<file path="config.mk">
export PLATFORM = asap7
export DESIGN_NAME = div_hilo_sequencer
export DESIGN_NICKNAME = d
export VERILOG_FILES = /design/src/rtl/div_hilo_sequencer.sv
export SDC_FILE = /design/constraint.sdc
export NUM_CORES = 1
export LEC_CHECK = 0
export BUFFER_PORTS_ARGS = -buffer_cell BUFx2_ASAP7_75t_R
export CORE_MARGIN = 1
export CORE_UTILIZATION = 40
export CORNER = BC
export DETAILED_ROUTE_END_ITERATION = 8
export PLACE_DENSITY = 0.56
export RECOVER_POWER = 100
export SLEW_MARGIN = 40
export SYNTH_ARGS = -nofsm -noshare
export SYNTH_HDL_FRONTEND = slang
export SYNTH_SLANG_ARGS = --single-unit
</file>
<file path="constraint.sdc">
# times in ps, capacitances in fF
create_clock -name clock -period 460 [get_ports clock]
set_input_delay 46 -clock clock [delete_from_list [all_inputs] [get_ports clock]]
set_output_delay 46 -clock clock [all_outputs]
set_load 5 [all_outputs]
</file>
<file path="src/rtl/div_hilo_sequencer.sv">
// div_hilo_sequencer: multi-cycle signed divider and owner of the HI/LO registers.
// A restoring divider runs on operand magnitudes and produces one quotient bit per cycle.
// A single FIX cycle restores the signs or substitutes the divide-by-zero result.
// HI/LO are written only on the FIX->DONE edge.
// Stall_Req holds a dependent mfhi or a second div in ID until HI/LO are valid.
module div_hilo_sequencer #(
    parameter int WIDTH = 32
) (
    input  logic             clock,
    input  logic             reset,
    input  logic             Start,
    input  logic [WIDTH-1:0] Dividend,
    input  logic [WIDTH-1:0] Divisor,
    input  logic             ID_Mfhi,
    input  logic             ID_Div,
    output logic             Stall_Req,
    output logic             Busy,
    output logic             Done,
    output logic             DivZero,
    output logic [WIDTH-1:0] HI,
    output logic [WIDTH-1:0] LO
);

    localparam int CW = $clog2(WIDTH + 1);
    localparam logic [WIDTH-1:0] ONE_W  = {{(WIDTH-1){1'b0}}, 1'b1};
    localparam logic [WIDTH-1:0] ZERO_W = {WIDTH{1'b0}};
    localparam logic [WIDTH:0]   ZERO_R = {(WIDTH+1){1'b0}};
    localparam logic [CW-1:0]    CNT_ONE  = {{(CW-1){1'b0}}, 1'b1};
    localparam logic [CW-1:0]    CNT_ZERO = {CW{1'b0}};

    typedef enum logic [1:0] {
        S_IDLE = 2'd0,
        S_RUN  = 2'd1,
        S_FIX  = 2'd2,
        S_DONE = 2'd3
    } state_t;

    // Two's-complement negation, wrapping at WIDTH bits.
    function automatic logic [WIDTH-1:0] neg_w(input logic [WIDTH-1:0] v);
        neg_w = (~v) + ONE_W;
    endfunction

    // Unsigned magnitude of a signed operand; the most negative value maps to itself.
    function automatic logic [WIDTH-1:0] mag_w(input logic [WIDTH-1:0] v);
        mag_w = v[WIDTH-1] ? neg_w(v) : v;
    endfunction

    state_t           state_q;
    logic [CW-1:0]    count_q;
    logic [WIDTH:0]   rem_q;
    logic [WIDTH-1:0] quo_q;
    logic [WIDTH-1:0] dsr_q;
    logic [WIDTH-1:0] dvd_raw_q;
    logic             qsign_q;
    logic             rsign_q;
    logic             zflag_q;
    logic             busy_q;
    logic             done_q;
    logic             divzero_q;
    logic [WIDTH-1:0] hi_q;
    logic [WIDTH-1:0] lo_q;

    logic [WIDTH:0]   trial_s;
    logic [WIDTH:0]   diff_s;
    logic [WIDTH:0]   rem_d;
    logic [WIDTH-1:0] quo_d;

    // One restoring iteration: shift in the next dividend bit, then subtract if it fits.
    always_comb begin
        trial_s = {rem_q[WIDTH-1:0], quo_q[WIDTH-1]};
        diff_s  = trial_s - {1'b0, dsr_q};
        rem_d   = trial_s;
        quo_d   = {quo_q[WIDTH-2:0], 1'b0};
        if (trial_s >= {1'b0, dsr_q}) begin
            rem_d = diff_s;
            quo_d = {quo_q[WIDTH-2:0], 1'b1};
        end else begin
            rem_d = trial_s;
            quo_d = {quo_q[WIDTH-2:0], 1'b0};
        end
    end

    // Sequencer FSM, datapath registers and registered status outputs.
    always_ff @(posedge clock) begin
        if (reset) begin
            state_q   <= S_IDLE;
            count_q   <= CNT_ZERO;
            rem_q     <= ZERO_R;
            quo_q     <= ZERO_W;
            dsr_q     <= ZERO_W;
            dvd_raw_q <= ZERO_W;
            qsign_q   <= 1'b0;
            rsign_q   <= 1'b0;
            zflag_q   <= 1'b0;
            busy_q    <= 1'b0;
            done_q    <= 1'b0;
            divzero_q <= 1'b0;
            hi_q      <= ZERO_W;
            lo_q      <= ZERO_W;
        end else begin
            case (state_q)
                S_IDLE: begin
                    done_q    <= 1'b0;
                    divzero_q <= 1'b0;
                    if (Start) begin
                        quo_q     <= mag_w(Dividend);
                        dsr_q     <= mag_w(Divisor);
                        dvd_raw_q <= Dividend;
                        qsign_q   <= Dividend[WIDTH-1] ^ Divisor[WIDTH-1];
                        rsign_q   <= Dividend[WIDTH-1];
                        rem_q     <= ZERO_R;
                        count_q   <= CW'(WIDTH);
                        busy_q    <= 1'b1;
                        if (Divisor == ZERO_W) begin
                            zflag_q <= 1'b1;
                            state_q <= S_FIX;
                        end else begin
                            zflag_q <= 1'b0;
                            state_q <= S_RUN;
                        end
                    end else begin
                        state_q <= S_IDLE;
                    end
                end
                S_RUN: begin
                    rem_q   <= rem_d;
                    quo_q   <= quo_d;
                    count_q <= count_q - CNT_ONE;
                    if (count_q == CNT_ONE) begin
                        state_q <= S_FIX;
                    end else begin
                        state_q <= S_RUN;
                    end
                end
                S_FIX: begin
                    if (zflag_q) begin
                        lo_q <= {WIDTH{1'b1}};
                        hi_q <= dvd_raw_q;
                    end else begin
                        lo_q <= qsign_q ? neg_w(quo_q) : quo_q;
                        hi_q <= rsign_q ? neg_w(rem_q[WIDTH-1:0]) : rem_q[WIDTH-1:0];
                    end
                    done_q    <= 1'b1;
                    divzero_q <= zflag_q;
                    state_q   <= S_DONE;
                end
                S_DONE: begin
                    done_q    <= 1'b0;
                    divzero_q <= 1'b0;
                    busy_q    <= 1'b0;
                    state_q   <= S_IDLE;
                end
                default: begin
                    done_q    <= 1'b0;
                    divzero_q <= 1'b0;
                    busy_q    <= 1'b0;
                    state_q   <= S_IDLE;
                end
            endcase
        end
    end

    // The hazard unit needs the stall in the same cycle div issues, so this term stays combinational.
    assign Stall_Req = (ID_Mfhi | ID_Div) &
                       ((Start & (state_q == S_IDLE)) | (state_q == S_RUN) | (state_q == S_FIX));

    assign Busy    = busy_q;
    assign Done    = done_q;
    assign DivZero = divzero_q;
    assign HI      = hi_q;
    assign LO      = lo_q;

endmodule

</file>
**After elaboration in Yosys (flattened, before gate mapping)**

Index checks and enable logic that the tools add are counted.

- Register bits after elaboration: 206
- Input port bits: 69
- Word-level logic and storage cells: 68

- Add/sub/neg operators: 6
- Magnitude comparators: 1
- Equal/unequal tests: 5
- Muxes and demuxes: 23
- Bitwise logic cells: 10
- Reductions and logical operators: 9

Operators with widths:

| cell | count |
|---|---|
| 32-bit 2-to-1 mux | 9 |
| 32-bit by 1-bit adder with 32-bit output (second input constant) | 4 |
| 32-bit NOT | 4 |
| 32-bit one-hot mux with 2 select lines | 2 |
| 33-bit by 32-bit greater-or-equal comparator with 1-bit output | 1 |
| 32-bit zero test | 1 |
| 32-bit subtractor | 1 |
| 6-bit one-hot mux with 2 select lines | 1 |
| 2-bit one-hot mux with 4 select lines | 1 |
| 6-bit by 1-bit equality test with 1-bit output (second input constant) | 1 |
| 2-bit 2-to-1 mux | 3 |
| 6-bit 2-to-1 mux | 1 |
| 1-bit one-hot mux with 2 select lines | 3 |
| 2-bit AND reduction | 3 |
| 2-bit nonzero test | 3 |
| 6-bit by 1-bit subtractor with 6-bit output (second input constant) | 1 |
| 2-bit equality test (second input constant) | 2 |
| 1-bit 2-to-1 mux | 3 |
| 1-bit bitwise OR | 3 |
| 1-bit AND | 2 |
| 2-bit by 1-bit equality test with 1-bit output (second input constant) | 1 |
| 2-bit zero test | 1 |
| 2-bit inequality test (second input constant) | 1 |
| 2-bit OR reduction | 1 |
| 1-bit XOR | 1 |

**Depth between registers and ports, before layout**

Gate-level depths: netlist (run 1).

- Depth in word-level cells: 5
- Gate-level depth with buffers: 14
- Mapped depth without buffers: 13

**Worst setup path after synthesis (run 1)**

OpenSTA, ideal clock, no wires.

- Kind: input -> register
- Start: input port Divisor[4]
- End: register dsr_q[28]
- Library setup time: 15.2 ps
- Data arrival time: 340.6 ps
- Required time: 444.8 ps
- Setup slack: 104.2 ps
- Cell stages on the path: 9
- Path buffers: 0
- Path through: OR5x1 OR5x1 OR5x1 OR3x1 OR5x1 OR5x1 NAND2x1 XNOR2x1 OA211x2

- Longest elaborated chain between the ends: 3

Ends and longest elaborated chain:

| item | line | RTL |
|---|---|---|
| from (decl) | 13 | `input logic [WIDTH-1:0] Divisor,` |
| 32-bit NOT | 40 | `neg_w = (~v) + ONE_W;` |
| 32-bit by 1-bit adder with 32-bit output | 40 |  |
| 32-bit 2-to-1 mux | 45 | `mag_w = v[WIDTH-1] ? neg_w(v) : v;` |
| to (signal assigned) | 107 | `dsr_q <= mag_w(Divisor);` |
| to (decl) | 52 | `logic [WIDTH-1:0] dsr_q;` |

Every way passes these cells.
A chain may end at the register's enable or synchronous reset.

**Worst setup path in the final report (run 1)**

- Start: register rem_q[0]
- End: register rem_q[15]

- Longest elaborated chain between the ends: 3

Ends and longest elaborated chain:

| item | line | RTL |
|---|---|---|
| from (decl) | 50 | `logic [WIDTH:0] rem_q;` |
| from (signal assigned) | 126 | `rem_q <= rem_d;` |
| 32-bit subtractor or 33-bit by 32-bit greater-or-equal comparator with 1-bit output (tied branches) | 71, 74 |  |
| 32-bit 2-to-1 mux * | 74 | `if (trial_s >= {1'b0, dsr_q}) begin` |
| 32-bit one-hot mux with 2 select lines * | 101 | `case (state_q)` |

Mark *: on every way between the ends. The rest lies on a longest branch, timed or not.

==> results of run 1 <==
flip-flops by register name, indices dropped and copies added (netlist names):
name and flops:
Done 1, Busy 1, rem_q 32, count_q 6
HI 32, DivZero 1, LO 32, qsign_q 1
zflag_q 1, dvd_raw_q 32, state_q 2, quo_q 32
dsr_q 32
routing by layer:
metal  track usage  up-vias  part of all wire
M7               0        -                 0
M1               -     5645                 -
M6               0        0                 0
M3           0.170      657              0.44
M2           0.253     8242              0.46
M4          0.0157       97             0.070
M5          0.0177        0             0.026
cells by family (layout without fill, tap and decap cells):
logic type               Yosys count  count (layout)  synth area share
AO/OA/AOI/OAI                    445             445             0.268
AND/OR/NAND/NOR                  461             461             0.207
flip-flops                       205             205             0.297
XOR/XNOR                         173             173             0.138
adder cells (fa/ha/maj)           14              14           0.00950
buffers and inverters            282             331            0.0804
stage by stage:
step | setup slack, ps | area [µm²] | hold WS [ps] | power [mW] | utilization
finish | 50.2 | 214 | 3.55 | 1.81 | 0.431
floorplan | 104 | 201 | 39.0 | 1.21 | -
global placement | 73.9 | 208 | 40.2 | 1.27 | 0.420
CTS | 78.6 | 213 | 0.541 | 1.81 | 0.431
detailed placement | 71.4 | 208 | 40.5 | 1.27 | 0.420
global route | 35.6 | 214 | 0.972 | 1.86 | 0.431
placed cells by master, fill, tap and decap left out, types with 4 or more instances in the layout:
master,n
DFFHQNx1_ASAP7_75t_R,205
INVx1_ASAP7_75t_R,155
XNOR2x2_ASAP7_75t_R,154
BUFx2_ASAP7_75t_R,142
OA211x2_ASAP7_75t_R,100
AND2x2_ASAP7_75t_R,89
NAND2x1_ASAP7_75t_R,83
AO21x1_ASAP7_75t_R,80
OR3x1_ASAP7_75t_R,70
AND3x1_ASAP7_75t_R,64
OR2x2_ASAP7_75t_R,54
NOR2x1_ASAP7_75t_R,54
OA21x2_ASAP7_75t_R,53
OAI21x1_ASAP7_75t_R,41
AO221x1_ASAP7_75t_R,40
AO32x1_ASAP7_75t_R,39
OA222x2_ASAP7_75t_R,33
XOR2x2_ASAP7_75t_R,18
AND4x1_ASAP7_75t_R,17
AOI211x1_ASAP7_75t_R,17
AOI21x1_ASAP7_75t_R,16
AO22x1_ASAP7_75t_R,14
MAJx2_ASAP7_75t_R,13
OR5x1_ASAP7_75t_R,13
BUFx16f_ASAP7_75t_R,13
OR4x1_ASAP7_75t_R,8
BUFx6f_ASAP7_75t_R,7
AND5x1_ASAP7_75t_R,5
OA31x2_ASAP7_75t_R,4
BUFx4f_ASAP7_75t_R,4
BUFx3_ASAP7_75t_R,4
worst paths after layout:
check                      endpoint  cells past startpoint  slack, ps
max          rem_q[15]$_SDFFE_PP0P_                     11         50
max reg2reg  rem_q[15]$_SDFFE_PP0P_                     11         50
min reg2reg      HI[8]$_SDFFE_PP0P_                      1         41
min          quo_q[31]$_SDFFE_PP0P_                      3          4
power by group:
part	internal, mW	leakage (nW)	switching [mW]	total (mW)
Sequential	0.728	33.5	0.0555	0.783
Clock	0.293	4.91	0.254	0.547
Combinational	0.266	111	0.211	0.477
cell type report:
cell class              instances  area, µm²  area share
repair buffers                153       12.0      0.0561
clock buffers                  20       4.91      0.0230
inverters                     156       6.84      0.0320
multi-input cells            1093        125       0.586
flip-flops and latches        205       59.8       0.280
well taps                     164       4.78      0.0224
clock inverters                 2      0.190    0.000888
worst max-delay path, stage by stage (launching register included):
cell and delay [ps]:
DFFHQNx1_ASAP7_75t_R 64, INVx1_ASAP7_75t_R 25, OA211x2_ASAP7_75t_R 34, OR3x1_ASAP7_75t_R 27
AO21x1_ASAP7_75t_R 30, NAND3x1_ASAP7_75t_R 22, AO21x1_ASAP7_75t_R 20, AO32x1_ASAP7_75t_R 33
OR2x2_ASAP7_75t_R 41, BUFx2_ASAP7_75t_R 48, OR3x1_ASAP7_75t_R 20, AO32x1_ASAP7_75t_R 18
==> impl_metrics.json, run 1 <==
{
  "timing.final.max_slew_violations": 60,
  "netlist.area_leader.share": 0.297,
  "synth.area.top_cells": "DFFHQNx1_ASAP7_75t_R (30%), XNOR2x2_ASAP7_75t_R (12%), OA211x2_ASAP7_75t_R (5.8%)",
  "pwr_cell_area_nw_per_um2": 8460,
  "tritoncts_clock_tree": "done",
  "period_minus_slack_ps": 410,
  "m3WireLength_um": 2090,
  "yosysUniqueCellTypes": 38,
  "max_freq_ghz": 2.44,
  "antenna_cells": 0,
  "run_status": "complete, but fails checks",
  "tritoncts_num_sinks": 205,
  "synth_seq_cells": 205,
  "post_drt_via_cell_ratio": 8.17,
  "worst_setup_sp": "rem_q[0]$_SDFFE_PP0P_",
  "tightest_slew_ps": 388,
  "worstPathMaxFanout": 20,
  "timing.max_slew.rel_slack": -0.212,
  "grt_usage": 0.0933,
  "critical_path_required_ps": 512,
  "floorplan.die.height_um": 24.4,
  "mappedNetlistArea_um2": 201,
  "die_outline_area_um2": 596,
  "routability_driven_placement_congestion_ratio": 0.576,
  "wire_per_inst_um": 2.66,
  "initial_core_utilization": 0.406,
  "critical_path.endpoint_type": "flip-flop",
  "min_from": "Dividend[30]",
  "global_route_wire_length_before_repair_um": 7110,
  "timing.max_cap.violations": 1,
  "yosysTopAreaCell": "DFFHQNx1_ASAP7_75t_R",
  "min_period_over_period": 0.891,
  "ctsHoldBuffers": 0,
  "fin_tns_setup_ps": 0,
  "synth-async-reset-ratio": 0,
  "total_routed_wire_length_on_the_m2_layer_um": 2210,
  "timing.critical_path.from_type": "flip-flop",
  "timing.final.hold_violations": 0,
  "count_of_input_and_output_buffers": 136,
  "syn_inst": 1580,
  "cts_setup_buffers": 0,
  "cts.root.buffer_cell": "BUFx8_ASAP7_75t_R",
  "cell_count_post_placement": 1767,
  "detailedRoute.firstPassIterationCount": 4,
  "layout-drive-gt1-share": 0.428,
  "clock_tree.htree_level_count": 1,
  "clk-insertion-delay-late_ps": 65,
  "worstReg2RegStart": "rem_q[0]$_SDFFE_PP0P_",
  "cellLeakagePower_nw": 150,
  "violated_checks": "max-capacitance violations, max-slew violations",
  "yosysSeqAreaShare": 0.297,
  "detailroute.via_count": 14600,
  "rsz0062_at_grt": "no",
  "final.setup_skew_ps": 7.05,
  "rows": 82,
  "synth_most_common_cell": "DFFHQNx1_ASAP7_75t_R",
  "finish.net_count": 1693,
  "top_cell_types_by_occurrence_after_synthesis": "DFFHQNx1_ASAP7_75t_R (205), INVx1_ASAP7_75t_R (156), XNOR2x2_ASAP7_75t_R (154)",
  "cts.path.max_buffers": 3,
  "post_cts_resized": 0,
  "fillCellCount": 2534,
  "path_class": "flip-flop to flip-flop",
  "vdd_drop_max_mv": 2.89,
  "grt-ovfl-total": 0,
  "routed_length_on_m4_um": 334,
  "synth.net_count": 1650,
  "detail_route.drc_violations": 0,
  "final-instance-count-excl-fill": 1793,
  "first_global_vias": 12600,
  "numCtsBuffers": 14,
  "setup_violations": 0,
  "post_route_wl_um": 4760,
  "min_path_type": "input port to flip-flop",
  "avgSynthCellArea_um2": 0.127,
  "final_antenna_net_count": 0,
  "worstPathArrival_ps": 462,
  "floorplan_die_width_um": 24.4,
  "floorplan.core_area_um2": 495,
  "dp_hpwl_um": 3540,
  "clk_pin_slew_worst_paths_ps": 14,
  "dominant_synthesized_flop_cell": "DFFHQNx1_ASAP7_75t_R",
  "ys_warn_count": 1,
  "io_pins": 137,
  "area_growth_syn_to_layout_pct": 6.23,
  "grt_start_max_net_pins": 95,
  "initialDrtViolationCount": 319
}
Note: power is estimated with default switching activity, not from simulation.
==> run 2, diff against run 1 <==
--- a/config.mk
+++ b/config.mk
@@ -5,12 +5,12 @@
 export SDC_FILE = /design/constraint.sdc
 export NUM_CORES = 1
 export LEC_CHECK = 0
-export BUFFER_PORTS_ARGS = -buffer_cell BUFx2_ASAP7_75t_R
 export CORE_MARGIN = 1
 export CORE_UTILIZATION = 40
 export CORNER = BC
 export DETAILED_ROUTE_END_ITERATION = 8
-export PLACE_DENSITY = 0.56
+export DONT_BUFFER_PORTS = 1
+export PLACE_DENSITY = 0.54
 export RECOVER_POWER = 100
 export SLEW_MARGIN = 40
 export SYNTH_ARGS = -nofsm -noshare
==> constraint.sdc (replaced) <==
# times in ps, capacitances in fF
create_clock -name clock -period 500 [get_ports clock]
set_input_delay 50 -clock clock [delete_from_list [all_inputs] [get_ports clock]]
set_output_delay 50 -clock clock [all_outputs]
set_load 5 [all_outputs]
==> impl_metrics.json, run 2 (synthesized netlist as in run 1, its figures left out) <==
{
  "run_status": "finished, final reports clean",
  "min_delay_path_depth": 3,
  "clock_tree.htree_level_count": 1,
  "global_route_wire_length_before_repair_um": 7360,
  "critical_path_required_ps": 562,
  "post_place_cell_area_um2": 198,
  "min_from": "Divisor[29]",
  "combinational_power_share": 0.245,
  "clk-insertion-delay-late_ps": 64,
  "initialDrtViolationCount": 347,
  "ctsHoldBuffers": 39,
  "fin_total_pwr_mw": 1.68,
  "post-route-worst-setup-slack_ps": 80.4,
  "worstPathArrival_ps": 482,
  "seqCellArea_um2": 59.8,
  "period_minus_slack_ps": 420,
  "m3WireLength_um": 2210,
  "tritoncts_num_sinks": 205,
  "pwr_cell_area_nw_per_um2": 8120,
  "path_class": "flip-flop to flip-flop",
  "rr_endpoint": "rem_q[17]$_SDFFE_PP0P_",
  "cts.path.max_buffers": 3,
  "tightest_slew_ps": 168,
  "internal-power_mw": 1.20,
  "final.setup_skew_ps": 5.54,
  "detail_route.drc_violations": 0,
  "dp_hpwl_um": 3560,
  "grt_usage": 0.0982,
  "floorplan.core_area_um2": 495,
  "timing.critical_path.from_type": "flip-flop",
  "hold-path-endpoint": "dsr_q[31]$_SDFFE_PP0P_",
  "max_freq_ghz": 2.38,
  "critical-path-slowest-cell": "DFFHQNx1_ASAP7_75t_R",
  "antenna_cells": 0,
  "routed_length_on_m4_um": 381,
  "final-instance-count-excl-fill": 1698,
  "clkPwrFrac": 0.326,
  "vdd_drop_max_mv": 3.17,
  "cts_setup_buffers": 0,
  "min_path_type": "input port to flip-flop",
  "final_antenna_net_count": 0,
  "fillCellCount": 2456,
  "timing.max_slew.rel_slack": 0.476,
  "cell_count_post_placement": 1631,
  "post_drt_via_cell_ratio": 8.49,
  "timing.final.hold_violations": 0,
  "fin_tns_setup_ps": 0,
  "timing.max_cap.violations": 0,
  "worstPathMaxFanout": 25,
  "detailroute.via_count": 14400,
  "timing.final.max_slew_violations": 0,
  "final_area_um2": 207,
  "dp_slack_ps": 97.0,
  "reg2reg_depth": 11,
  "layout-drive-gt1-share": 0.392,
  "tritoncts_clock_tree": "done",
  "finish.net_count": 1597,
  "io_pins": 137,
  "min_period_over_period": 0.839,
  "cts.root.buffer_cell": "BUFx8_ASAP7_75t_R",
  "r2r_slack_ps": 80,
  "final_common_cell": "DFFHQNx1_ASAP7_75t_R",
  "rsz0062_at_grt": "no",
  "count_of_input_and_output_buffers": 0,
  "net-switching-power_uw": 479,
  "worstReg2RegStart": "rem_q[14]$_SDFFE_PP0P_",
  "layout_common_cells": "DFFHQNx1_ASAP7_75t_R (205), INVx1_ASAP7_75t_R (156), XNOR2x2_ASAP7_75t_R (154)",
  "cellLeakagePower_nw": 144,
  "post_route_wl_um": 4960,
  "rows": 82,
  "routability_driven_placement_congestion_ratio": 0.562,
  "grt_start_max_net_pins": 105,
  "multi_input_logic_area_um2": 125,
  "critical_path.endpoint_type": "flip-flop",
  "power.switching_fraction": 0.285,
  "floorplan_die_width_um": 24.4,
  "clk_pin_slew_worst_paths_ps": 14,
  "grt-ovfl-total": 0,
  "numCtsBuffers": 14,
  "cp_slowest_stage_delay_ps": 63,
  "first_global_vias": 12500,
  "setup_violations": 0,
  "die_outline_area_um2": 596,
  "power_frac_seq": 0.429,
  "floorplan.die.height_um": 24.4,
  "initial_core_utilization": 0.406,
  "crit_chain": "XNOR2x2, AND4x1, AND3x1, AND3x1, AOI221x1, OA211x2, AO21x1, OR2x2, BUFx2, OR3x1, AO32x1",
  "detailedRoute.firstPassIterationCount": 4,
  "wire_per_inst_um": 2.92,
  "area_growth_syn_to_layout_pct": 3.08,
  "total_routed_wire_length_on_the_m2_layer_um": 2250,
  "critical_path.most_common_cell": "AND3x1_ASAP7_75t_R"
}
[run 2: how the worst max path moves through the flow]
stage | startpoint | endpoint | slack [ps] | cells after the start
floorplan | Divisor[4] | dsr_q[28]$_SDFFE_PP0P_ | 140 | 9
global placement | rem_q[14]$_SDFFE_PP0P_ | rem_q[6]$_SDFFE_PP0P_ | 102 | 11
detailed placement | rem_q[14]$_SDFFE_PP0P_ | rem_q[6]$_SDFFE_PP0P_ | 97 | 11
CTS | rem_q[14]$_SDFFE_PP0P_ | rem_q[6]$_SDFFE_PP0P_ | 104 | 11
global route | rem_q[14]$_SDFFE_PP0P_ | rem_q[17]$_SDFFE_PP0P_ | 72 | 11
finish | rem_q[14]$_SDFFE_PP0P_ | rem_q[17]$_SDFFE_PP0P_ | 80 | 11
[run 2: area by class of cell]
cell class	count	share of cell area
inverter	156	0.0329
sequential	205	0.289
multi-input combinational	1093	0.604
tap	164	0.0231
clock inverter	3	0.00267
timing repair buffer	57	0.0236
clock buffer	20	0.0256
[run 2: power by group through the flow]
stage	clock (mW)	sequential (mW)	combinational [mW]
finish	0.548	0.721	0.413
global route	0.572	0.724	0.429
CTS	0.555	0.722	0.412
detailed placement	0	0.741	0.395
global placement	0	0.741	0.394
floorplan	0	0.720	0.392
[run 2: routing by layer]
layer,part of all wire,GRT usage,vias to the layer above
M1,-,-,5454
M2,0.45,0.262,8151
M3,0.45,0.181,713
M4,0.077,0.0200,91
M5,0.023,0.0171,0
M6,0,0,0
M7,0,0,-
[run 2: worst max-delay path, delay by kind of cell (launching register included)]
kind	cells	cell delay (ps)
XOR/XNOR	1	34
flip-flops	1	63
AND/OR/NAND/NOR	5	155
AO/OA/AOI/OAI	4	108
buffers and inverters	1	53
[run 2: per-stage QoR]
step	hold WS [ps]	util
detailed placement	40.4	0.400
finish	5.50	0.419
floorplan	39.0	-
CTS	0.192	0.418
global placement	40.3	0.399
global route	1.70	0.419
==> run 3, diff against run 2 <==
--- a/config.mk
+++ b/config.mk
@@ -10,7 +10,7 @@
 export CORNER = BC
 export DETAILED_ROUTE_END_ITERATION = 8
 export DONT_BUFFER_PORTS = 1
-export PLACE_DENSITY = 0.54
+export PLACE_DENSITY = 0.56
 export RECOVER_POWER = 100
 export SLEW_MARGIN = 40
 export SYNTH_ARGS = -nofsm -noshare
==> constraint.sdc (replaced) <==
# times in ps, capacitances in fF
create_clock -name clock -period 380 [get_ports clock]
set_input_delay 38 -clock clock [delete_from_list [all_inputs] [get_ports clock]]
set_output_delay 38 -clock clock [all_outputs]
set_load 5 [all_outputs]
==> impl_metrics.json, run 3 (synthesized netlist as in run 1, its figures left out) <==
{
  "final_common_cell": "DFFHQNx1_ASAP7_75t_R",
  "critical_path.most_common_cell": "MAJx2_ASAP7_75t_R",
  "m3WireLength_um": 2300,
  "timing.max_cap.violations": 0,
  "dp_slack_ps": 25.8,
  "initial_core_utilization": 0.406,
  "internal-power_mw": 1.59,
  "post_drt_via_cell_ratio": 8.34,
  "detailroute.via_count": 14900,
  "power.switching_fraction": 0.285,
  "cts.path.max_buffers": 3,
  "critical_path_required_ps": 434,
  "vdd_drop_max_mv": 3.32,
  "detail_route.drc_violations": 0,
  "tritoncts_clock_tree": "done",
  "timing.final.max_slew_violations": 0,
  "r2r_slack_ps": 32,
  "cellLeakagePower_nw": 152,
  "clk-insertion-delay-late_ps": 64,
  "floorplan.core_area_um2": 495,
  "clk_pin_slew_worst_paths_ps": 14,
  "critical_path.top_delay_family": "compound AO/OA/AOI/OAI gates",
  "min_from": "Divisor[6]",
  "tightest_slew_ps": 189,
  "critical_path.endpoint_type": "flip-flop",
  "min_period_over_period": 0.915,
  "crit_chain": "OR2x2, FAx1, INVx1, MAJx2, MAJx2, AO21x1, AO22x1, AO221x1, OA21x2, OR4x1, XNOR2x2, AO32x1",
  "cp_slowest_stage_delay_ps": 54,
  "global_route_wire_length_before_repair_um": 7460,
  "worstPathArrival_ps": 402,
  "die_outline_area_um2": 596,
  "layout_common_cells": "DFFHQNx1_ASAP7_75t_R (205), INVx1_ASAP7_75t_R (156), XNOR2x2_ASAP7_75t_R (154)",
  "post_place_cell_area_um2": 201,
  "clock_tree.htree_level_count": 1,
  "detailedRoute.firstPassIterationCount": 4,
  "total_routed_wire_length_on_the_m2_layer_um": 2200,
  "final.setup_skew_ps": 6.11,
  "post-route-worst-setup-slack_ps": 32.4,
  "reg2reg_depth": 12,
  "period_minus_slack_ps": 348,
  "finish.net_count": 1691,
  "routed_length_on_m4_um": 460,
  "wire_per_inst_um": 2.83,
  "net-switching-power_uw": 636,
  "final_antenna_net_count": 0,
  "hold-path-endpoint": "dsr_q[6]$_SDFFE_PP0P_",
  "dp_hpwl_um": 3600,
  "setup_violations": 0,
  "rsz0062_at_grt": "no",
  "seqCellArea_um2": 59.8,
  "rows": 82,
  "post_route_wl_um": 5070,
  "worstPathMaxFanout": 6,
  "antenna_cells": 0,
  "layout-drive-gt1-share": 0.428,
  "min_path_type": "input port to flip-flop",
  "final_area_um2": 214,
  "numCtsBuffers": 14,
  "timing.critical_path.from_type": "flip-flop",
  "initialDrtViolationCount": 404,
  "multi_input_logic_area_um2": 125,
  "floorplan.die.height_um": 24.4,
  "power_frac_seq": 0.422,
  "timing.final.hold_violations": 0,
  "tritoncts_num_sinks": 205,
  "clkPwrFrac": 0.320,
  "fin_tns_setup_ps": 0,
  "fillCellCount": 2488,
  "cts_setup_buffers": 0,
  "grt_usage": 0.0994,
  "path_class": "flip-flop to flip-flop",
  "io_pins": 137,
  "critical-path-slowest-cell": "DFFHQNx1_ASAP7_75t_R",
  "cts.root.buffer_cell": "BUFx8_ASAP7_75t_R",
  "floorplan_die_width_um": 24.4,
  "grt_start_max_net_pins": 94,
  "area_growth_syn_to_layout_pct": 6.70,
  "final_util": 0.433,
  "max_freq_ghz": 2.88,
  "run_status": "finished, final reports clean",
  "worstReg2RegStart": "dsr_q[0]$_SDFFE_PP0P_",
  "pwr_cell_area_nw_per_um2": 10400,
  "routability_driven_placement_congestion_ratio": 0.585,
  "min_delay_path_depth": 2,
  "timing.max_slew.rel_slack": 0.410,
  "worst-path-buf-inv": 1,
  "combinational_power_share": 0.258,
  "rr_endpoint": "rem_q[22]$_SDFFE_PP0P_",
  "grt-ovfl-total": 0,
  "first_global_vias": 13000,
  "fin_total_pwr_mw": 2.23,
  "count_of_input_and_output_buffers": 0
}
run 3: cell types whose count changed in the layout (fill, tap and decap cells not counted), sizes merged:
cell / change
BUF: +93
INV: +1
run 3: power by group through the flow:
stage                     sequential, mW  clock (mW)  combinational, mW
after floorplan                    0.948           0              0.516
after global placement             0.968           0              0.532
after detailed placement           0.968           0              0.533
after CTS                          0.943       0.722              0.573
after global routing               0.945       0.747              0.597
final                              0.942       0.714              0.575
run 3: routing by layer:
metal,up-vias,global-route usage,share of wire
M6,0,0,0
M2,8375,0.258,0.43
M5,0,0.0159,0.023
M1,5642,-,-
M4,79,0.0234,0.091
M3,844,0.188,0.45
M7,-,0,0
run 3: final cells by class:
type                       instances  area share
multi-input combinational       1093       0.583
tap                              164      0.0223
timing repair buffer             151      0.0566
clock inverter                     4     0.00286
inverter                         156      0.0318
sequential                       205       0.279
clock buffer                      19      0.0244
run 3: worst max-delay path by stage:
stage | start | to | slack (ps) | cells past startpoint
2_1_floorplan | Divisor[4] | dsr_q[28]$_SDFFE_PP0P_ | 32 | 9
3_3_place_gp | Divisor[4] | dsr_q[28]$_SDFFE_PP0P_ | 28 | 9
3_5_place_dp | Divisor[4] | dsr_q[28]$_SDFFE_PP0P_ | 26 | 9
4_1_cts | dsr_q[0]$_SDFFE_PP0P_ | rem_q[22]$_SDFFE_PP0P_ | 34 | 12
5_1_grt | dsr_q[0]$_SDFFE_PP0P_ | rem_q[22]$_SDFFE_PP0P_ | 23 | 12
6_report | dsr_q[0]$_SDFFE_PP0P_ | rem_q[22]$_SDFFE_PP0P_ | 32 | 12
run 3: worst reg2reg max path, stage delays in order, from the launching register on:
cell	delay, ps
DFFHQNx1_ASAP7_75t_R	54
OR2x2_ASAP7_75t_R	25
FAx1_ASAP7_75t_R	22
INVx1_ASAP7_75t_R	12
MAJx2_ASAP7_75t_R	22
MAJx2_ASAP7_75t_R	24
AO21x1_ASAP7_75t_R	26
AO22x1_ASAP7_75t_R	33
AO221x1_ASAP7_75t_R	33
OA21x2_ASAP7_75t_R	22
OR4x1_ASAP7_75t_R	27
XNOR2x2_ASAP7_75t_R	21
AO32x1_ASAP7_75t_R	17
run 3: what timing repair did:
item,CTS,global route
setup endpoints to repair,0,0
hold buffers,96,2
endpoints found under the hold margin,142,2
run 3: metrics by stage:
step	instances	hold slack [ps]
6_report	1792	2.27
3_3_place_gp	1668	40.3
3_5_place_dp	1668	40.5
2_1_floorplan	1580	39.0
5_1_grt	1792	0.151
4_1_cts	1787	0.543
